[config.mk]
export PLATFORM = ihp-sg13g2
export DESIGN_NAME = icache_refill_ctrl
export DESIGN_NICKNAME = d
export VERILOG_FILES = /design/src/rtl/icache_refill_ctrl_pkg.sv /design/src/rtl/icache_refill_ctrl_rr_arbiter.sv /design/src/rtl/icache_refill_ctrl.sv
export SDC_FILE = /design/constraint.sdc
export NUM_CORES = 1
export LEC_CHECK = 0
export ABC_AREA = 1
export ABC_CLOCK_PERIOD_IN_PS = 3190
export BUFFER_PORTS_ARGS = -buffer_cell sg13g2_buf_2
export CORE_UTILIZATION = 45
export DETAILED_ROUTE_END_ITERATION = 7
export PLACE_DENSITY_LB_ADDON = 0.25
export RECOVER_POWER = 100
export SKIP_CTS_REPAIR_TIMING = 1
export SLEW_MARGIN = 0
export SYNTH_ARGS = -nofsm -noshare
export SYNTH_HDL_FRONTEND = slang
export SYNTH_SLANG_ARGS = --single-unit
[constraint.sdc]
create_clock -name clock_i -period 3.19 [get_ports clock_i]
set_input_delay 0.319 -clock clock_i [delete_from_list [all_inputs] [get_ports clock_i]]
set_output_delay 0.319 -clock clock_i [all_outputs]
set_load 0.05 [all_outputs]
[src/rtl/icache_refill_ctrl_pkg.sv]
// ============================================================================
// Module   : icache_refill_ctrl_pkg
// Brief    : Shared types and default geometry for the icache refill path.
// Revision : 1.0 - initial release
// ============================================================================
`default_nettype none

package icache_refill_ctrl_pkg;

    localparam int c_icache_num_set      = 64;
    localparam int c_icache_ways_per_set = 4;
    localparam int c_thr_per_core        = 4;
    localparam int c_phy_addr_width      = 32;
    localparam int c_icache_line_width   = 512;

    typedef enum logic [1:0] {
        ST_IDLE     = 2'd0,
        ST_REQ      = 2'd1,
        ST_WAIT_RSP = 2'd2
    } refill_state_t;

    typedef enum logic {
        SINGLE_THREADED = 1'b0,
        MULTI_THREADED  = 1'b1
    } multithreading_mode_t;

    // Byte-offset width of a line; the set field sits directly above it.
    function automatic int line_offset_w(input int line_w);
        return $clog2(line_w / 8);
    endfunction

endpackage

`default_nettype wire

[src/rtl/icache_refill_ctrl_rr_arbiter.sv]
// ============================================================================
// Module   : icache_refill_ctrl_rr_arbiter
// Brief    : Round-robin arbiter; request vector to one-hot grant, pointer
//            moves past the winner when advance_i is high.
// Revision : 1.0 - initial release
// ============================================================================
`default_nettype none

module icache_refill_ctrl_rr_arbiter #(
    parameter int N     = 4,
    parameter int IDX_W = 2
) (
    input  logic             clock_i,
    input  logic             reset_i,
    input  logic [N-1:0]     req_i,
    input  logic             advance_i,
    output logic [N-1:0]     grant_o,
    output logic [IDX_W-1:0] grant_idx_o,
    output logic             grant_valid_o
);

    logic [IDX_W-1:0] ptr_q;
    logic [IDX_W-1:0] ptr_d;

    always_comb begin
        logic [IDX_W-1:0] cand;
        logic             found;
        cand          = '0;
        found         = 1'b0;
        grant_o       = '0;
        grant_idx_o   = '0;
        for (int i = 0; i < N; i++) begin
            cand = IDX_W'((int'(ptr_q) + i) % N);
            if (!found && req_i[cand]) begin
                grant_o[cand] = 1'b1;
                grant_idx_o   = cand;
                found         = 1'b1;
            end
        end
        grant_valid_o = found;
        ptr_d         = ptr_q;
        if (advance_i && found) begin
            ptr_d = IDX_W'((int'(grant_idx_o) + 1) % N);
        end
    end

    always_ff @(posedge clock_i) begin
        if (reset_i) begin
            ptr_q <= '0;
        end else begin
            ptr_q <= ptr_d;
        end
    end

endmodule

`default_nettype wire

[src/rtl/icache_refill_ctrl.sv]
// ============================================================================
// Module   : icache_refill_ctrl
// Brief    : Per-thread icache miss tracking, round-robin line requests and
//            one-cycle fill / LRU update / wake-up on each response.
// Revision : 1.0 - initial release
// ============================================================================
`default_nettype none

module icache_refill_ctrl
    import icache_refill_ctrl_pkg::*;
#(
    parameter int NUM_SET        = c_icache_num_set,
    parameter int WAYS_PER_SET   = c_icache_ways_per_set,
    parameter int NUM_THREADS    = c_thr_per_core,
    parameter int ADDR_W         = c_phy_addr_width,
    parameter int LINE_W         = c_icache_line_width,
    parameter int NUM_SET_W      = $clog2(NUM_SET),
    parameter int WAYS_PER_SET_W = $clog2(WAYS_PER_SET),
    parameter int THR_W          = (NUM_THREADS > 1) ? $clog2(NUM_THREADS) : 1,
    parameter int OFFSET_W       = line_offset_w(LINE_W),
    parameter int TAG_W          = ADDR_W - NUM_SET_W - OFFSET_W
) (
    input  logic                      clock_i,
    input  logic                      reset_i,
    input  multithreading_mode_t      mt_mode_i,
    input  logic                      miss_valid_i,
    input  logic [THR_W-1:0]          miss_thread_i,
    input  logic [ADDR_W-1:0]         miss_addr_i,
    output logic                      miss_ready_o,
    output logic                      victim_req_o,
    output logic [NUM_SET_W-1:0]      victim_set_o,
    input  logic [WAYS_PER_SET_W-1:0] victim_way_i,
    output logic                      mem_req_valid_o,
    output logic [ADDR_W-1:0]         mem_req_addr_o,
    output logic [THR_W-1:0]          mem_req_thread_o,
    input  logic                      mem_req_ready_i,
    input  logic                      mem_rsp_valid_i,
    input  logic [THR_W-1:0]          mem_rsp_thread_i,
    input  logic [LINE_W-1:0]         mem_rsp_data_i,
    output logic                      fill_valid_o,
    output logic [NUM_SET_W-1:0]      fill_set_o,
    output logic [WAYS_PER_SET_W-1:0] fill_way_o,
    output logic [TAG_W-1:0]          fill_tag_o,
    output logic [LINE_W-1:0]         fill_data_o,
    output logic                      update_req_mt_o,
    output logic [NUM_SET_W-1:0]      update_set_mt_o,
    output logic [WAYS_PER_SET_W-1:0] update_way_mt_o,
    output logic [THR_W-1:0]          update_thread_mt_o,
    output logic [NUM_THREADS-1:0]    refill_done_o,
    output logic                      rsp_error_o
);

    refill_state_t               state_q [NUM_THREADS];
    refill_state_t               state_d [NUM_THREADS];
    logic [ADDR_W-1:0]           addr_q  [NUM_THREADS];
    logic [WAYS_PER_SET_W-1:0]   way_q   [NUM_THREADS];

    logic                        mem_req_valid_q;
    logic [ADDR_W-1:0]           mem_req_addr_q;
    logic [THR_W-1:0]            mem_req_thread_q;

    logic                        fill_valid_q;
    logic [NUM_SET_W-1:0]        fill_set_q;
    logic [WAYS_PER_SET_W-1:0]   fill_way_q;
    logic [TAG_W-1:0]            fill_tag_q;
    logic [LINE_W-1:0]           fill_data_q;
    logic [THR_W-1:0]            fill_thread_q;
    logic [NUM_THREADS-1:0]      refill_done_q;
    logic                        rsp_error_q;

    logic                        w_thread_ok;
    logic                        w_alloc;
    logic                        w_accept;
    logic                        w_rsp_hit;
    logic                        w_arb_advance;
    logic [NUM_THREADS-1:0]      w_arb_req;
    logic [NUM_THREADS-1:0]      w_arb_gnt;
    logic [THR_W-1:0]            w_arb_idx;
    logic                        w_arb_valid;
    logic [ADDR_W-1:0]           w_gnt_addr;

    // Single-threaded cores only ever refill on behalf of thread 0.
    assign w_thread_ok   = (mt_mode_i == MULTI_THREADED) || (miss_thread_i == '0);
    assign miss_ready_o  = w_thread_ok && (state_q[miss_thread_i] == ST_IDLE);
    assign victim_req_o  = miss_valid_i && miss_ready_o;
    assign victim_set_o  = miss_addr_i[OFFSET_W +: NUM_SET_W];
    assign w_alloc       = victim_req_o;
    assign w_accept      = mem_req_valid_q && mem_req_ready_i;
    assign w_rsp_hit     = mem_rsp_valid_i && (state_q[mem_rsp_thread_i] == ST_WAIT_RSP);
    assign w_arb_advance = !mem_req_valid_q && w_arb_valid;

    for (genvar g = 0; g < NUM_THREADS; g++) begin : g_arb_req
        assign w_arb_req[g] = (state_q[g] == ST_REQ);
    end

    icache_refill_ctrl_rr_arbiter #(
        .N     (NUM_THREADS),
        .IDX_W (THR_W)
    ) u_rr_arbiter (
        .clock_i       (clock_i),
        .reset_i       (reset_i),
        .req_i         (w_arb_req),
        .advance_i     (w_arb_advance),
        .grant_o       (w_arb_gnt),
        .grant_idx_o   (w_arb_idx),
        .grant_valid_o (w_arb_valid)
    );

    always_comb begin
        w_gnt_addr = '0;
        for (int i = 0; i < NUM_THREADS; i++) begin
            if (w_arb_gnt[i]) begin
                w_gnt_addr = w_gnt_addr | addr_q[i];
            end
        end
    end

    // Allocation, acceptance and response each require a different current
    // state, so at most one of them can apply to a given thread per cycle.
    always_comb begin
        for (int i = 0; i < NUM_THREADS; i++) begin
            state_d[i] = state_q[i];
            if (w_alloc && (miss_thread_i == THR_W'(i))) begin
                state_d[i] = ST_REQ;
            end
            if (w_accept && (mem_req_thread_q == THR_W'(i))) begin
                state_d[i] = ST_WAIT_RSP;
            end
            if (w_rsp_hit && (mem_rsp_thread_i == THR_W'(i))) begin
                state_d[i] = ST_IDLE;
            end
        end
    end

    always_ff @(posedge clock_i) begin
        if (reset_i) begin
            for (int i = 0; i < NUM_THREADS; i++) begin
                state_q[i] <= ST_IDLE;
                addr_q[i]  <= '0;
                way_q[i]   <= '0;
            end
            mem_req_valid_q  <= 1'b0;
            mem_req_addr_q   <= '0;
            mem_req_thread_q <= '0;
            fill_valid_q     <= 1'b0;
            fill_set_q       <= '0;
            fill_way_q       <= '0;
            fill_tag_q       <= '0;
            fill_data_q      <= '0;
            fill_thread_q    <= '0;
            refill_done_q    <= '0;
            rsp_error_q      <= 1'b0;
        end else begin
            for (int i = 0; i < NUM_THREADS; i++) begin
                state_q[i] <= state_d[i];
            end
            if (w_alloc) begin
                addr_q[miss_thread_i] <= miss_addr_i;
                way_q[miss_thread_i]  <= victim_way_i;
            end

            if (w_arb_advance) begin
                mem_req_valid_q  <= 1'b1;
                mem_req_addr_q   <= w_gnt_addr;
                mem_req_thread_q <= w_arb_idx;
            end else if (w_accept) begin
                mem_req_valid_q  <= 1'b0;
            end

            fill_valid_q  <= w_rsp_hit;
            refill_done_q <= '0;
            if (w_rsp_hit) begin
                fill_set_q    <= addr_q[mem_rsp_thread_i][OFFSET_W +: NUM_SET_W];
                fill_way_q    <= way_q[mem_rsp_thread_i];
                fill_tag_q    <= addr_q[mem_rsp_thread_i][ADDR_W-1 -: TAG_W];
                fill_data_q   <= mem_rsp_data_i;
                fill_thread_q <= mem_rsp_thread_i;
                refill_done_q <= NUM_THREADS'(1) << mem_rsp_thread_i;
            end
            if (mem_rsp_valid_i && !w_rsp_hit) begin
                rsp_error_q <= 1'b1;
            end
        end
    end

    assign mem_req_valid_o    = mem_req_valid_q;
    assign mem_req_addr_o     = mem_req_addr_q;
    assign mem_req_thread_o   = mem_req_thread_q;
    assign fill_valid_o       = fill_valid_q;
    assign fill_set_o         = fill_set_q;
    assign fill_way_o         = fill_way_q;
    assign fill_tag_o         = fill_tag_q;
    assign fill_data_o        = fill_data_q;
    assign update_req_mt_o    = fill_valid_q;
    assign update_set_mt_o    = fill_set_q;
    assign update_way_mt_o    = fill_way_q;
    assign update_thread_mt_o = fill_thread_q;
    assign refill_done_o      = refill_done_q;
    assign rsp_error_o        = rsp_error_q;

endmodule

`default_nettype wire

[ihp-sg13g2_excerpts/config.mk]
# From ihp-sg13g2/config.mk (excerpt)
# A value set with ?= is a default, which the design's own settings replace.
export DONT_USE_CELLS += \
sg13g2_lgcp_1 \
sg13g2_sighold \
sg13g2_slgcp_1 \
sg13g2_dfrbp_2
export IO_PLACER_V ?= Metal2
export IO_PLACER_H ?= Metal3
export MIN_ROUTING_LAYER    ?= Metal2
export MAX_ROUTING_LAYER    ?= Metal5
[ihp-sg13g2_excerpts/tech.lef]
# From ihp-sg13g2/lef/sg13g2_tech.lef (excerpt)
LAYER Metal1
  TYPE ROUTING ;
  DIRECTION HORIZONTAL ;
  PITCH 0.42 ;
  WIDTH 0.16 ;
END Metal1
LAYER Metal2
  TYPE ROUTING ;
  DIRECTION VERTICAL ;
  PITCH 0.48 ;
  WIDTH 0.20 ;
END Metal2
LAYER Metal3
  TYPE ROUTING ;
  DIRECTION HORIZONTAL ;
  PITCH 0.42 ;
  WIDTH 0.20 ;
END Metal3
LAYER Metal4
  TYPE ROUTING ;
  DIRECTION VERTICAL ;
  PITCH 0.48 ;
  WIDTH 0.20 ;
END Metal4
LAYER Metal5
  TYPE ROUTING ;
  DIRECTION HORIZONTAL ;
  PITCH 0.42 ;
  WIDTH 0.20 ;
END Metal5
# From ihp-sg13g2/lef/sg13g2_stdcell.lef (excerpt)
SITE CoreSite
  CLASS CORE ;
  SIZE 0.48 BY 3.78 ;
END CoreSite
[ihp-sg13g2_excerpts/setRC.tcl]
# From ihp-sg13g2/setRC.tcl (excerpt)
# Resistance in kohm and capacitance in pF, per um of wire. Final timing uses extracted values instead.
set_layer_rc -layer Metal2 -resistance 2.53519E-03 -capacitance 1.69121E-04
set_layer_rc -layer Metal3 -resistance 1.54329E-03 -capacitance 1.82832E-04
set_layer_rc -layer Metal4 -resistance 6.31424E-04 -capacitance 1.66454E-04
set_layer_rc -layer Metal5 -resistance 6.84051E-04 -capacitance 8.57431E-05
set_wire_rc -signal -resistance 2.07259E-03 -capacitance 1.73072E-04
set_wire_rc -clock -resistance 2.48603E-03 -capacitance 1.44812E-04
[ihp-sg13g2_excerpts/cells.lib]
/* Excerpt of the cell library that the flow read, with its values unchanged. Cells: for some kinds
   of gate, the type with the most instances after synthesis of run 1. Some cells of the worst setup
   path after synthesis of run 1 are included. Delay tables are given for some arcs of that path,
   cut to the rows and columns near its slews and loads. Of an arc's conditions, only those that set
   its delay on the path are kept. Everything else is left out. */
/* ihp-sg13g2/lib/sg13g2_stdcell_typ_1p20V_25C.lib */
library (sg13g2_stdcell_typ_1p20V_25C) {
  delay_model : table_lookup;
  capacitive_load_unit (1,pf);
  leakage_power_unit : "1pW";
  time_unit : "1ns";
  voltage_unit : "1V";
  nom_temperature : 25;
  nom_voltage : 1.2;
  operating_conditions (sg13g2_stdcell_typ_1p20V_25C) {
    process : 1;
    temperature : 25;
    voltage : 1.2;
  }
  lu_table_template (TIMING_DELAY_7x7ds1) {
    variable_1 : input_net_transition;
    variable_2 : total_output_net_capacitance;
  }
  cell (sg13g2_a21oi_1) {
    area : 9.072;
    cell_leakage_power : 114.477;
    pin (Y) {
      direction : "output";
      function : "!((A1*A2)+B1)";
      max_capacitance : 0.3;
    }
    pin (A1) {
      direction : "input";
      capacitance : 0.00301392;
    }
    pin (A2) {
      direction : "input";
      capacitance : 0.00304949;
    }
    pin (B1) {
      direction : "input";
      capacitance : 0.00287829;
    }
  }
  cell (sg13g2_buf_4) {
    area : 14.5152;
    pin (X) {
      direction : "output";
      function : "A";
      max_capacitance : 1.2;
      timing () {
        related_pin : "A";
        timing_sense : positive_unate;
        timing_type : combinational;
        cell_fall (TIMING_DELAY_7x7ds1) {
          index_1 ("0.0186, 0.0966, 0.174");
          index_2 ("0.001, 0.0936");
          values ( \
            "0.0624446, 0.126646", \
            "0.0998451, 0.165055", \
            "0.124525, 0.191821" \
          );
        }
      }
    }
    pin (A) {
      direction : "input";
      capacitance : 0.00370215;
    }
  }
  cell (sg13g2_dfrbpq_1) {
    area : 48.9888;
    cell_leakage_power : 510.516;
    pin (Q) {
      direction : "output";
      function : "IQ";
      max_capacitance : 0.3;
    }
    pin (CLK) {
      direction : "input";
      capacitance : 0.00276968;
    }
    pin (D) {
      direction : "input";
      capacitance : 0.00141962;
    }
    pin (RESET_B) {
      direction : "input";
      capacitance : 0.00508666;
    }
    ff (IQ,IQN) {
      clear : "RESET_B'";
      clocked_on : "CLK";
      next_state : "D";
    }
  }
  cell (sg13g2_inv_1) {
    area : 5.4432;
    cell_leakage_power : 63.0032;
    pin (Y) {
      direction : "output";
      function : "!(A)";
      max_capacitance : 0.3;
    }
    pin (A) {
      direction : "input";
      capacitance : 0.00286745;
    }
  }
  cell (sg13g2_nand2_1) {
    area : 7.2576;
    pin (Y) {
      direction : "output";
      function : "!(A*B)";
      max_capacitance : 0.3;
      timing () {
        related_pin : "B";
        timing_sense : negative_unate;
        timing_type : combinational;
        cell_fall (TIMING_DELAY_7x7ds1) {
          index_1 ("0.0186, 0.0966");
          index_2 ("0.001, 0.0234");
          values ( \
            "0.0350609, 0.128175", \
            "0.0596944, 0.16506" \
          );
        }
      }
    }
    pin (A) {
      direction : "input";
      capacitance : 0.00288593;
    }
    pin (B) {
      direction : "input";
      capacitance : 0.00297812;
    }
  }
  cell (sg13g2_nor2_2) {
    area : 10.8864;
    pin (Y) {
      direction : "output";
      function : "!(A+B)";
      max_capacitance : 0.3;
      timing () {
        related_pin : "A";
        timing_sense : negative_unate;
        timing_type : combinational;
        cell_rise (TIMING_DELAY_7x7ds1) {
          index_1 ("0.0186, 0.0966");
          index_2 ("0.001, 0.0234");
          values ( \
            "0.0393946, 0.106203", \
            "0.0627281, 0.136898" \
          );
        }
      }
    }
    pin (A) {
      direction : "input";
      capacitance : 0.00580332;
    }
    pin (B) {
      direction : "input";
      capacitance : 0.00560432;
    }
  }
  cell (sg13g2_o21ai_1) {
    area : 9.072;
    cell_leakage_power : 126.64;
    pin (Y) {
      direction : "output";
      function : "!((A1+A2)*B1)";
      max_capacitance : 0.3;
      timing () {
        related_pin : "B1";
        timing_sense : negative_unate;
        timing_type : combinational;
        when : "(!A1 * A2)";
        cell_rise (TIMING_DELAY_7x7ds1) {
          index_1 ("0.0186, 0.0966");
          index_2 ("0.001, 0.0234, 0.039");
          values ( \
            "0.0262113, 0.103863, 0.156151", \
            "0.049992, 0.147256, 0.200681" \
          );
        }
      }
    }
    pin (A1) {
      direction : "input";
      capacitance : 0.00337155;
    }
    pin (A2) {
      direction : "input";
      capacitance : 0.0033406;
    }
    pin (B1) {
      direction : "input";
      capacitance : 0.00320963;
    }
  }
}
* After elaboration in Yosys (flattened, before gate mapping)
Memory sizes are Yosys's and may differ from the RTL's. A register that Yosys moved wholly into a read port is not among the register bits.
Cells that the tools add are included.
** Word-level totals
- Register bits :: 557
- Latch bits :: 0
- Bits in writable memories :: 144
- Memory bits (read-only) :: 0
- Bits of input ports :: 556
- Output and inout bits :: 600
- Word-level logic and storage cells :: 152
- Memories kept :: 3
** Cells by class
- Add/sub/neg operators :: 4
- Multipliers :: 0
- Div/mod/pow operators :: 0
- Magnitude comparators :: 8
- Equal/unequal tests :: 14
- Shift-type cells :: 1
- Mux-type cells :: 62
- Bitwise operators :: 11
- Reduce and logical (&&, ||, !) cells :: 40
** Memories
- addr_q :: depth 4, width 32, read ports 5, clocked after Yosys merged registers in 1, write ports 4, line icache_refill_ctrl.sv:55 : logic [ADDR_W-1:0] addr_q [NUM_THREADS];
- state_q :: depth 4, width 2, read ports 6, clocked after Yosys merged registers in 0, write ports 4, line icache_refill_ctrl.sv:53 : refill_state_t state_q [NUM_THREADS];
- way_q :: depth 4, width 2, read ports 1, clocked after Yosys merged registers in 1, write ports 4, line icache_refill_ctrl.sv:56 : logic [WAYS_PER_SET_W-1:0] way_q [NUM_THREADS];
** Operators by type and width (number)
- 32-bit 2-to-1 mux :: 5
- 32-bit bitwise OR :: 3
- 2-bit 2-to-1 mux :: 23
- 32-bit OR reduction :: 1
- 1-bit logical AND :: 26
- 1-bit 2-to-1 mux :: 22
- 4-bit 2-to-1 mux :: 4
- 2-bit by 1-bit equality test with 1-bit output, second input constant :: 7
- 2-bit equality test, second input constant :: 7
- 2-bit by 3-bit < comparator with 1-bit output, second input constant :: 4
- 4-bit bitwise OR :: 3
- 1-bit binary-select mux with 2-bit select :: 4
- 1-bit demux with 2-bit select :: 4
- 2-bit by 1-bit >= comparator with 1-bit output, second input constant :: 4
- 2-bit zero test :: 4
- 1-bit zero test :: 5
- 2-bit by 1-bit adder with 2-bit output, second input constant :: 2
- 2-bit adder, second input constant :: 2
- 1-bit bitwise OR :: 4
- 2-bit OR reduction :: 2
- 1-bit by 2-bit left shift with 4-bit output, first input constant :: 1
- 2-bit nonzero test :: 1
- 1-bit logical OR :: 1
- 1-bit inverter :: 1

* Logic depth before layout (Yosys ltp)
Gate-level depths: netlist of run 1.
- Depth after elaboration :: 20
- Gate-level depth with buffers :: 18
- Mapped depth without buffers :: 15

* By module
A second synthesis of run 1 with hierarchy kept.
** Second synthesis, totals
- Cell total of the unflattened synthesis :: 3556
- Area total of the unflattened synthesis :: 62028.6 µm²
** Modules (own cells, without submodules)
- icache_refill_ctrl :: instances 1, cells an instance 3465, area each 61101.4 µm², sequential area each 35614.9 µm²
- icache_refill_ctrl_rr_arbiter :: instances 1, cells an instance 91, area each 927.2 µm², sequential area each 98.0 µm²

* Worst setup path before layout of run 1
OpenSTA, ideal clock, no wires.
- Kind :: input to register
- Start point :: input port miss_thread_i[0]
- End point :: memory addr_q[3][10] in the netlist's numbering
- Setup time :: 0.126 ns
- Arrival time :: 1.518 ns
- Data required time :: 3.064 ns
- Path slack :: 1.546 ns
- Stages :: 15
- Path buffers :: 5
- Path through :: buf_4 nor2_2 buf_8 nand3_1 nand2_1 nand2_1 nand2_1 and2_1 buf_8 nand2_1 buf_4 buf_8 nor2b_2 nand2_1 o21ai_1
** RTL lines
- start, declared :: line icache_refill_ctrl.sv:27 : input logic [THR_W-1:0] miss_thread_i,
- end, declared :: line icache_refill_ctrl.sv:55

* Worst setup path in the final report of run 1
- Start point :: register u_rr_arbiter.ptr_q[0]
- End point :: register mem_req_addr_q[31] (netlist: mem_req_addr_o[31])
** On the way
- Word-level cells in the longest chain between the ends :: 19
- Elaborated cells on any way between the ends :: 56
- Those cells by class :: add/sub (3); order compare (8); mux (28); bitwise (6); reduce/logical (11)
** Ends and longest elaborated chain
- start, declared :: line icache_refill_ctrl_rr_arbiter.sv:22 : logic [IDX_W-1:0] ptr_q;
- start signal, assigned :: line icache_refill_ctrl_rr_arbiter.sv:51 : ptr_q <= ptr_d;
- branches (longest 19 deep; another with 2-bit by 3-bit < comparator with 1-bit output)
- end signal, assigned :: line icache_refill_ctrl.sv:164 : mem_req_addr_q <= w_gnt_addr;
- end, declared :: line icache_refill_ctrl.sv:59 : logic [ADDR_W-1:0] mem_req_addr_q;
Several ways; the timed one is not identified. The select of a mux whose other input is x is not followed.
A chain may end at the register's enable or synchronous reset.

* Cells and area after synthesis of run 1, for the excerpt's cell types
** Instances and area
- dfrbpq_1 :: number 729, area 35712.8 µm²
- inv_1 :: number 667, area 3630.6 µm²
- a21oi_1 :: number 650, area 5896.8 µm²
- o21ai_1 :: number 622, area 5642.8 µm²
- nand2_1 :: number 286, area 2075.7 µm²
- buf_4 :: number 34, area 493.5 µm²
- nor2_2 :: number 7, area 76.2 µm²
- other types (18) :: number 601, area 6326.4 µm²
- total :: number 3596, area 59854.9 µm²

* Slew, load and delay along the worst setup path after synthesis of run 1
OpenSTA, ideal clock, no wires.
** Launch
- Kind :: input to register
- Input arrival :: 0.3190 ns
** Arc by arc
- buf_4 :: pins A -> X, edges fall -> fall, input slew 0.0000 ns, output load 0.0175 pF, arc delay 0.0649 ns
- nor2_2 :: pins A -> Y, edges fall -> rise, input slew 0.0278 ns, output load 0.0087 pF, arc delay 0.0654 ns
- buf_8 :: pins A -> X, edges rise -> rise, input slew 0.0541 ns, output load 0.0253 pF, arc delay 0.0826 ns
- nand3_1 :: pins A -> Y, edges rise -> fall, input slew 0.0277 ns, output load 0.0029 pF, arc delay 0.0583 ns
- nand2_1 :: pins B -> Y, edges fall -> rise, input slew 0.0522 ns, output load 0.0029 pF, arc delay 0.0437 ns
- nand2_1 :: pins A -> Y, edges rise -> fall, input slew 0.0321 ns, output load 0.0028 pF, arc delay 0.0421 ns
- nand2_1 :: pins A -> Y, edges fall -> rise, input slew 0.0315 ns, output load 0.0525 pF, arc delay 0.1749 ns
- and2_1 :: pins A -> X, edges rise -> rise, input slew 0.2253 ns, output load 0.0087 pF, arc delay 0.1541 ns
- buf_8 :: pins A -> X, edges rise -> rise, input slew 0.0545 ns, output load 0.0646 pF, arc delay 0.0983 ns
- nand2_1 :: pins A -> Y, edges rise -> fall, input slew 0.0464 ns, output load 0.0036 pF, arc delay 0.0497 ns
- buf_4 :: pins A -> X, edges fall -> fall, input slew 0.0382 ns, output load 0.0473 pF, arc delay 0.1041 ns
- buf_8 :: pins A -> X, edges fall -> fall, input slew 0.0505 ns, output load 0.0552 pF, arc delay 0.0974 ns
- nor2b_2 :: pins A -> Y, edges fall -> rise, input slew 0.0369 ns, output load 0.0120 pF, arc delay 0.0692 ns
- nand2_1 :: pins B -> Y, edges rise -> fall, input slew 0.0699 ns, output load 0.0031 pF, arc delay 0.0608 ns
- o21ai_1 :: pins B1 -> Y, edges fall -> rise, input slew 0.0358 ns, output load 0.0014 pF, arc delay 0.0330 ns
** At the end point
- Arrival time :: 1.5178 ns
- Data required time :: 3.0637 ns
- Path slack :: 1.5459 ns

==> results of run 1 <==
logic make-up (layout without fill, tap and decap cells):
| group | Yosys count | after routing |
|---|---|---|
| simple gates | 570 | 570 |
| other cells | 1 | 730 |
| compound gates | 1333 | 1333 |
| buf+inv | 963 | 2379 |
| flops | 729 | 729 |
state kept, by name (all words and copies together) (netlist names), 4 cells and up:
name,flops
fill_set_o,6
fill_data_o,512
refill_done_o,4
state_q,8
addr_q,128
fill_tag_o,20
way_q,8
mem_req_addr_o,32
layout make-up:
| cell class | instances | share of cell area |
|---|---|---|
| Multi-Input combinational cell | 1903 | 0.212 |
| Clock inverter | 1 | 0.0000683 |
| Sequential cell | 729 | 0.448 |
| Antenna cell | 1 | 0.0000683 |
| Inverter | 680 | 0.0470 |
| Clock buffer | 114 | 0.0649 |
| Timing Repair Buffer | 1584 | 0.161 |
| Tie cell | 729 | 0.0664 |
metal layers:
layer	GRT usage	up-vias	wire length [um]
Metal1	-	15727	-
Metal2	0.355	15155	93000
Metal3	0.241	1292	86000
Metal4	0.00403	36	10500
Metal5	0	-	336
Yosys cell counts (all sizes together):
| library cell | n |
|---|---|
| nand3 | 90 |
| nor2b | 103 |
| buf | 283 |
| o21ai | 622 |
| nand2 | 317 |
| a221oi | 1 |
| a21oi | 652 |
| nor3 | 5 |
| and2 | 1 |
| tiehi | 1 |
| dfrbpq | 729 |
| nor2 | 54 |
| a22oi | 58 |
| inv | 680 |
metrics by stage:
step	util	cells	cell area, sq um	total power [mW]	worst slack (ps)
floorplan	-	4324	65100	16.1	1550
global placement	0.571	5594	75400	17.1	938
detailed placement	0.571	5594	75400	17.2	954
CTS	0.610	5709	80600	25.1	992
global route	0.602	5741	79600	25.6	441
finish	0.602	5741	79600	24.9	708
path summary, 6_finish.rpt:
path / from / end / slack, ps / depth (start not counted)
setup / recovery: u_rr_arbiter.ptr_q[0] / mem_req_addr_o[31] / 710 / 17
hold / removal: mem_rsp_data_i[296] / fill_data_o[296] / 170 / 3
setup reg to reg: u_rr_arbiter.ptr_q[0] / mem_req_addr_o[31] / 710 / 17
hold reg to reg: fill_data_o[130] / fill_data_o[130] / 280 / 2
worst max-delay path, stage by stage, from the launching register on:
cell	delay, ps
dfrbpq_1	220
inv_1	120
buf_1	150
nor2_1	80
nor2_1	120
inv_1	80
nand2_1	70
nand2_1	130
nand2_1	130
nand2_1	110
nand2_1	50
nand3_1	420
buf_1	270
buf_1	160
nand2_1	50
nand3_1	100
nor2b_2	70
nor2b_1	40
power by group through the flow:
stage	Clock, mW	Combinational (mW)	Sequential, mW
2_1_floorplan	0	1.93	14.2
5_1_grt	8.30	3.91	13.4
4_1_cts	7.99	3.74	13.3
3_3_place_gp	0	3.70	13.4
6_report	7.99	3.62	13.3
3_5_place_dp	0	3.72	13.4
==> impl_metrics.py, run 1 <==
metrics = {
    "run_status": {
        "outcome": "finished with violations",
        "violations": "fanout limit",
    },
    "synthesis": {
        "synth-simple-area-share": 0.0815,
        "yosysTopAreaCell": "dfrbpq_1",
        "synthTopCellsByArea": "dfrbpq_1 60%, a21oi_1 9.9%, o21ai_1 9.4%",
        "synth-compound-area-share": 0.204,
        "syn_avg_cell_area_sq_um": 16.6,
        "ys_seq_elements": 729,
        "synth_comb_area_leader": "compound AO/OA/AOI/OAI gates",
        "synth-seq-area-share": 0.597,
        "synth_mux_area_frac": 0,
        "synth_top_area_share": 0.597,
        "synthXorXnorAreaFrac": 0,
        "syn_area_sq_um": 59900,
        "ys_types": 25,
        "syn_inst": 3596,
        "yosysWarningCount": 1,
    },
    "die": {
        "die-area_sq_um": 160000,
        "nWellTaps": 0,
        "die_w_um": 400,
        "initial_utilization": 0.453,
        "fp.dieH_um": 400,
        "core-area_sq_um": 132000,
        "num_rows": 96,
        "io_pins": 1156,
    },
    "pwr": {
        "seq_power_share": 0.535,
        "clkPwrFrac": 0.320,
        "p_sw_frac": 0.223,
        "powerDensity_nw_per_um2": 313,
        "p_int_mw": 19.4,
        "switchingPower_mw": 5.57,
        "combPwrFrac": 0.145,
        "p_leak_nw": 3680,
        "peakVddDrop_uv": 18800,
    },
    "timing": {
        "whs_ps": 168,
        "max-slew-margin-rel": 0.786,
        "min_period_over_period": 0.778,
        "worstMarginPinSlew_ps": 536,
        "max_freq_mhz": 403,
        "period_minus_slack_ps": 2480,
        "hold_viol_final": 0,
        "grt_setup_unrepaired": "no",
        "maxSlewViolCount": 0,
        "fanout_violations": 1,
        "finalSetupViolations": 0,
        "fin_skew_ps": 32.8,
        "finalSetupTns_ps": 0,
    },
    "final_layout": {
        "fin_nets": 6292,
        "drive_gt1_frac": 0.130,
        "final_common_cell": "buf_1",
        "multi_input_area_sq_um": 16900,
        "regArea_sq_um": 35700,
        "mostFrequentLayoutCells": "991 x buf_1, 729 x dfrbpq_1, 729 x tiehi",
        "area_growth_syn_to_layout_pct": 33.1,
        "fill_cells": 7309,
    },
    "clock_network": {
        "cts_tree": "built",
        "cts_buffers": 109,
        "insertion_delay_ps": 360,
        "htreeDepth": 4,
        "ctsLongestPathBuffers": 3,
        "root_buffer": "buf_16",
        "cts.sinks": 729,
        "path_clk_slew_ps": 30,
    },
    "critical_path": {
        "worstSetupPathType": "reg2reg",
        "crit_required_ps": 3410,
        "critical_path_arrival_ps": 2700,
        "end_kind": "register",
        "critPathLaunchType": "register",
        "critPathMaxFanout": 7,
    },
    "detailed_routing": {
        "drt-total-wl_mm": 190,
        "drtIter0Drc": 2633,
        "vias": 32210,
        "drc_errors": 0,
        "viasPerCell": 5.61,
        "dr.pass1.iters": 5,
        "wire_per_inst_um": 33.1,
        "drtAntennaViolNets": 0,
    },
    "global_route": {
        "grt_antenna_before_repair": 10,
        "grt_use_total": 0.148,
        "grt_pass1_wl_mm": 261,
        "grt.overflow.total": 0,
        "grt_max_degree": 17,
        "grt_pass1_vias": 30907,
    },
    "place": {
        "numPortBuffers": 1155,
        "hpwlAfterDp_mm": 160,
        "gp_congestion": 0.605,
    },
    "job": {
        "drv_cap": 0,
    },
    "hold_path": {
        "worstHoldPathType": "in2reg",
    },
}
Power figures use the tool's default switching activity.
==> inputs of run 2 (changes only) <==
--- a/config.mk
+++ b/config.mk
@@ -5,8 +5,8 @@
 export SDC_FILE = /design/constraint.sdc
 export NUM_CORES = 1
 export LEC_CHECK = 0
-export ABC_AREA = 1
-export ABC_CLOCK_PERIOD_IN_PS = 3190
+export ABC_AREA = 0
+export ABC_CLOCK_PERIOD_IN_PS = 2500
 export BUFFER_PORTS_ARGS = -buffer_cell sg13g2_buf_2
 export CORE_UTILIZATION = 45
 export DETAILED_ROUTE_END_ITERATION = 7
==> constraint.sdc (replaced) <==
create_clock -name clock_i -period 2.5 [get_ports clock_i]
set_input_delay 0.25 -clock clock_i [delete_from_list [all_inputs] [get_ports clock_i]]
set_output_delay 0.25 -clock clock_i [all_outputs]
set_load 0.05 [all_outputs]
==> impl_metrics.py, run 2 <==
metrics = {
    "clock_network": {
        "cts_tree": "built",
        "path_clk_slew_ps": 20,
        "cts_buffers": 109,
        "ctsLongestPathBuffers": 3,
        "cts.sinks": 729,
        "insertion_delay_ps": 350,
        "root_buffer": "buf_16",
        "htreeDepth": 4,
    },
    "final_layout": {
        "area_growth_syn_to_layout_pct": 28.2,
        "design_area_sq_um": 85200,
        "fin_cells": 5773,
        "mostFrequentLayoutCells": "1188 x nand2_1, 1019 x buf_1, 729 x dfrbpq_1, 729 x tiehi, 571 x buf_2",
        "final_common_cell": "nand2_1",
        "diodes": 0,
        "largest_reg_flops": 512,
        "fin_nets": 6325,
        "drive_gt1_frac": 0.204,
    },
    "pwr": {
        "seq_power_share": 0.576,
        "peakVddDrop_uv": 38200,
        "p_sw_frac": 0.168,
        "combPwrFrac": 0.062,
        "powerDensity_nw_per_um2": 329,
        "p_leak_nw": 4250,
        "finalPower_mw": 28.1,
        "p_int_mw": 23.4,
        "clkPwrFrac": 0.362,
        "switchingPower_mw": 4.72,
    },
    "synthesis": {
        "synth_comb_area_leader": "simple AND/OR/NAND/NOR gates",
        "ys_seq_elements": 729,
        "synth_most_common_cell": "nand2_1",
        "synth-simple-area-share": 0.196,
        "synth-seq-area-share": 0.537,
        "syn_avg_cell_area_sq_um": 19.0,
        "synthTopCellsByArea": "dfrbpq_1 54%, nand2_1 10%, a21oi_2 8.3%",
        "synth_flop_cell": "dfrbpq_1",
        "synthTopCellsByCount": "946 x nand2_1, 729 x dfrbpq_1, 380 x nand2_2",
        "ys_types": 36,
        "synth_mux_area_frac": 0.0264,
        "syn_area_sq_um": 66500,
        "yosysWarningCount": 1,
        "syn_inst": 3501,
        "synth-compound-area-share": 0.147,
        "yosysTopAreaCell": "dfrbpq_1",
        "synthXorXnorAreaFrac": 0,
        "synth_top_area_share": 0.537,
    },
    "die": {
        "core-area_sq_um": 147000,
        "initial_utilization": 0.454,
        "io_pins": 1156,
        "num_rows": 101,
        "nWellTaps": 0,
        "fp.dieH_um": 419,
        "die-area_sq_um": 176000,
        "die_w_um": 419,
    },
    "timing": {
        "finalSetupTns_ps": 0,
        "fin_skew_ps": 11.8,
        "max-slew-margin-rel": 0.706,
        "finalSetupViolations": 0,
        "hold_viol_final": 0,
        "worstMarginPinSlew_ps": 736,
        "period_minus_slack_ps": 2070,
        "grt_setup_unrepaired": "no",
        "maxSlewViolCount": 0,
        "max_freq_mhz": 483,
        "fanout_violations": 1,
        "min_period_over_period": 0.828,
    },
    "critical_path": {
        "critPathLaunchType": "register",
        "cp-startpoint": "state_q[3][1]",
        "r2r_start": "state_q[3][1]",
        "critical_path_arrival_ps": 2280,
        "worstSetupPathType": "reg2reg",
        "end_kind": "register",
        "crit_required_ps": 2710,
        "critPathMaxFanout": 8,
    },
    "place": {
        "dpl_cell_area_sq_um": 79800,
        "hpwlAfterDp_mm": 151,
        "gp_congestion": 0.636,
        "place_inst": 5495,
        "numPortBuffers": 1155,
    },
    "global_route": {
        "grt_max_degree": 17,
        "grt_pass1_vias": 31923,
        "grt_antenna_before_repair": 2,
        "grt_pass1_wl_mm": 255,
        "grt.overflow.total": 0,
        "grt_use_total": 0.127,
    },
    "run_status": {
        "outcome": "finished with violations",
        "violations": "fanout limit",
    },
    "detailed_routing": {
        "vias": 31176,
        "wire_per_inst_um": 31.5,
        "drt-total-wl_mm": 182,
        "dr.pass1.iters": 5,
        "drtAntennaViolNets": 0,
        "viasPerCell": 5.40,
        "metal3_length_mm": 86.3,
        "metal4_length_mm": 5.21,
        "drtIter0Drc": 1667,
        "wl_metal2_mm": 90.4,
        "routed.top_layer": "Metal5",
        "drc_errors": 0,
    },
    "hold_path": {
        "hold_start": "mem_rsp_data_i[330]",
        "worstHoldPathType": "in2reg",
    },
    "job": {
        "drv_cap": 0,
    },
}
run 2: cell count changes in the layout (fill, tap and decap cells not counted), moves of 36 or more:
cell,previous run,this run
a21oi_1,651,317
a21oi_2,1,342
a221oi_1,1,70
dlygate4sd3_1,31,163
inv_1,672,42
mux2_1,0,36
nand2_1,291,1188
nand2_2,26,138
nand3_1,90,38
o21ai_1,622,39
run 2: logic make-up after synthesis:
| kind of cell | Yosys count |
|---|---|
| AO/OA/AOI/OAI | 804 |
| buffers and inverters | 372 |
| flip-flops | 729 |
| multiplexers | 65 |
| other | 1 |
| AND/OR/NAND/NOR | 1530 |
run 2: metrics by stage:
stage / setup slack, ps / hold slack [ps] / utilization
finish: 430 / 72.0 / 0.581
global route: 226 / 0.0525 / 0.581
CTS: 589 / -30.8 / 0.579
detailed placement: 503 / 277 / 0.544
global placement: 543 / 272 / 0.544
floorplan: 1150 / 277 / -
run 2: path summary, 6_finish.rpt:
| path | slack, ps | endpoint | cells after the start |
|---|---|---|---|
| setup / recovery | 430 | fill_data_o[116] | 9 |
| hold / removal | 70 | fill_data_o[330] | 3 |
| setup reg to reg | 430 | fill_data_o[116] | 9 |
| hold reg to reg | 280 | rsp_error_o | 2 |
run 2: area by class of cell:
cell class	count	area, sq um
fill	8178	61400
sequential	729	35700
timing repair buffer	1757	15300
clock buffer	114	5170
inverter	44	252
multi-input combinational	2399	23500
tie	729	5290
clock inverter	1	5.44
run 2: per-layer routing:
| layer | track usage | vias up |
|---|---|---|
| Metal3 | 0.220 | 650 |
| Metal4 | 0.00151 | 8 |
| Metal1 | - | 16037 |
| Metal5 | 0.000346 | - |
| Metal2 | 0.294 | 14481 |
run 2: critical path: stages (launching register included):
cell and delay [ps]:
dfrbpq_1 220, nor2b_1 190, mux4_1 210, and2_2 260, buf_1 180, buf_1 230
buf_1 210, buf_1 260, nand2_2 100, a21oi_2 70
run 2: power by group through the flow:
stage          combinational (mW)  clock, mW  sequential [mW]
3_3_place_gp                 1.62          0             16.3
6_report                     1.75       10.2             16.2
3_5_place_dp                 1.62          0             16.3
4_1_cts                      1.63       10.2             16.2
2_1_floorplan               0.819          0             16.5
5_1_grt                      1.88       10.6             16.2
==> inputs of run 3 (changes only) <==
--- a/config.mk
+++ b/config.mk
@@ -6,7 +6,7 @@
 export NUM_CORES = 1
 export LEC_CHECK = 0
 export ABC_AREA = 0
-export ABC_CLOCK_PERIOD_IN_PS = 2500
+export ABC_CLOCK_PERIOD_IN_PS = 1700
 export BUFFER_PORTS_ARGS = -buffer_cell sg13g2_buf_2
 export CORE_UTILIZATION = 45
 export DETAILED_ROUTE_END_ITERATION = 7
==> constraint.sdc (replaced) <==
create_clock -name clock_i -period 1.7 [get_ports clock_i]
set_input_delay 0.17 -clock clock_i [delete_from_list [all_inputs] [get_ports clock_i]]
set_output_delay 0.17 -clock clock_i [all_outputs]
set_load 0.05 [all_outputs]
==> impl_metrics.py, run 3 (synthesis gave the netlist of run 2 again) <==
metrics = {
    "final_layout": {
        "area_growth_syn_to_layout_pct": 41.0,
        "final_util": 0.640,
        "design_area_sq_um": 93800,
        "fin_nets": 6777,
        "regArea_sq_um": 35700,
        "largest_reg_flops": 512,
        "mostFrequentLayoutCells": "1002 x nand2_1, 984 x buf_1, 729 x dfrbpq_1, 729 x tiehi, 616 x buf_2",
        "multi_input_area_sq_um": 24200,
        "final_common_cell": "nand2_1",
        "drive_gt1_frac": 0.239,
        "fill_cells": 7281,
    },
    "clock_network": {
        "cts_tree": "built",
        "cts.sinks": 729,
        "root_buffer": "buf_16",
        "cts_buffers": 109,
        "insertion_delay_ps": 360,
        "htreeDepth": 4,
        "path_clk_slew_ps": 30,
        "ctsLongestPathBuffers": 3,
    },
    "global_route": {
        "grt_pass1_vias": 32411,
        "grt-busiest-layer": "Metal2",
        "grt_use_metal4": 0.00168,
        "grt_use_total": 0.129,
        "gr-usage-metal2": 0.300,
        "grt_max_degree": 17,
        "grt_antenna_before_repair": 1,
        "grt_util_metal3": 0.220,
        "grt.overflow.total": 0,
        "grt_pass1_wl_mm": 258,
    },
    "timing": {
        "fanout_violations": 1,
        "finalSetupViolations": 35,
        "final.setup.worst_slack_ps": -68.6,
        "min_period_over_period": 1.04,
        "worstMarginPinSlew_ps": 401,
        "period_minus_slack_ps": 1770,
        "max_freq_mhz": 565,
        "hold_viol_final": 0,
        "fin_skew_ps": 23.0,
        "maxSlewViolCount": 0,
        "max-slew-margin-rel": 0.840,
    },
    "pwr": {
        "combPwrFrac": 0.079,
        "clkPwrFrac": 0.356,
        "finalPower_mw": 42.1,
        "p_leak_nw": 3980,
        "p_int_mw": 34.9,
        "p_sw_frac": 0.171,
        "seq_power_share": 0.565,
        "peakVddDrop_uv": 21600,
        "powerDensity_nw_per_um2": 449,
        "switchingPower_mw": 7.19,
    },
    "critical_path": {
        "critPathLaunchType": "primary input",
        "crit_required_ps": 1930,
        "critPathMaxFanout": 8,
        "end_kind": "register",
        "critical_path_arrival_ps": 2000,
        "worstSetupPathType": "in2reg",
    },
    "detailed_routing": {
        "wl_metal2_mm": 101,
        "wire_per_inst_um": 32.3,
        "dr.pass1.iters": 5,
        "vias": 34827,
        "drtAntennaViolNets": 0,
        "metal4_length_mm": 9.81,
        "drc_errors": 0,
        "metal3_length_mm": 90.4,
        "drtIter0Drc": 2257,
        "drt-total-wl_mm": 201,
        "viasPerCell": 5.59,
    },
    "die": {
        "die_w_um": 419,
        "core-area_sq_um": 147000,
        "nWellTaps": 0,
        "die-area_sq_um": 176000,
        "num_rows": 101,
        "io_pins": 1156,
        "fp.dieH_um": 419,
        "initial_utilization": 0.454,
    },
    "job": {
        "drv_cap": 0,
    },
    "run_status": {
        "outcome": "finished with violations",
        "violations": "fanout limit, setup timing",
    },
    "place": {
        "numPortBuffers": 1155,
        "hpwlAfterDp_mm": 151,
        "dpl_cell_area_sq_um": 81400,
        "gp_congestion": 0.634,
    },
    "hold_path": {
        "worstHoldPathType": "in2reg",
    },
}
[run 3: changes by cell type in the layout (fill, tap and decap cells not counted), moves of 35 or more]
cell,previous run,this run
nand2_2,138,324
dlygate4sd3_1,163,541
buf_8,3,49
buf_2,571,616
buf_1,1019,984
nand2_1,1188,1002
[run 3: path summary, 6_finish.rpt]
kind,start,end,slack (ps),cells past startpoint
max,mem_rsp_thread_i[0],fill_data_o[112],-70,11
min,miss_addr_i[23],addr_q[2][23],50,3
max reg2reg,state_q[3][1],fill_data_o[58],20,9
min reg2reg,fill_data_o[498],fill_data_o[498],290,2
[run 3: worst max-delay path, cell delays in order]
cell           delay (ps)
dlygate4sd3_1         380
buf_2                 100
inv_4                  50
mux4_1                250
nand2_2                90
buf_1                 150
buf_8                 120
buf_1                 220
buf_1                 230
nand2_1               130
a21oi_2               100
[run 3: area by class of cell]
type / instances / share of cell area
Inverter: 44 / 0.00269
Antenna cell: 1 / 0.0000581
Sequential cell: 729 / 0.381
Multi-Input combinational cell: 2399 / 0.258
Tie cell: 729 / 0.0564
Timing Repair Buffer: 2209 / 0.246
Clock inverter: 1 / 0.0000581
Clock buffer: 114 / 0.0552
[run 3: power groups by stage]
stage	clock (mW)	combinational, mW	sequential [mW]
4_1_cts	15.1	2.49	23.8
3_3_place_gp	0	2.47	24.0
2_1_floorplan	0	1.20	24.2
3_5_place_dp	0	2.48	24.0
6_report	15.0	3.33	23.8
5_1_grt	15.7	3.53	23.8
[run 3: layer usage]
metal | vias to the layer above | share of wire
Metal1 | 16969 | -
Metal2 | 16560 | 0.50
Metal3 | 1277 | 0.45
Metal4 | 21 | 0.049
Metal5 | - | 0.0010
[run 3: per-stage QoR]
stage / hold slack (ps) / setup TNS (ps) / std cells / setup WS, ps
2_1_floorplan: 269 / 0 / 4229 / 492
3_3_place_gp: 271 / 0 / 5561 / 50.6
3_5_place_dp: 286 / -2950 / 5564 / -284
4_1_cts: -133 / -2910 / 5679 / -289
5_1_grt: 0.864 / -307 / 6225 / -42.3
6_report: 45.9 / -886 / 6226 / -68.6
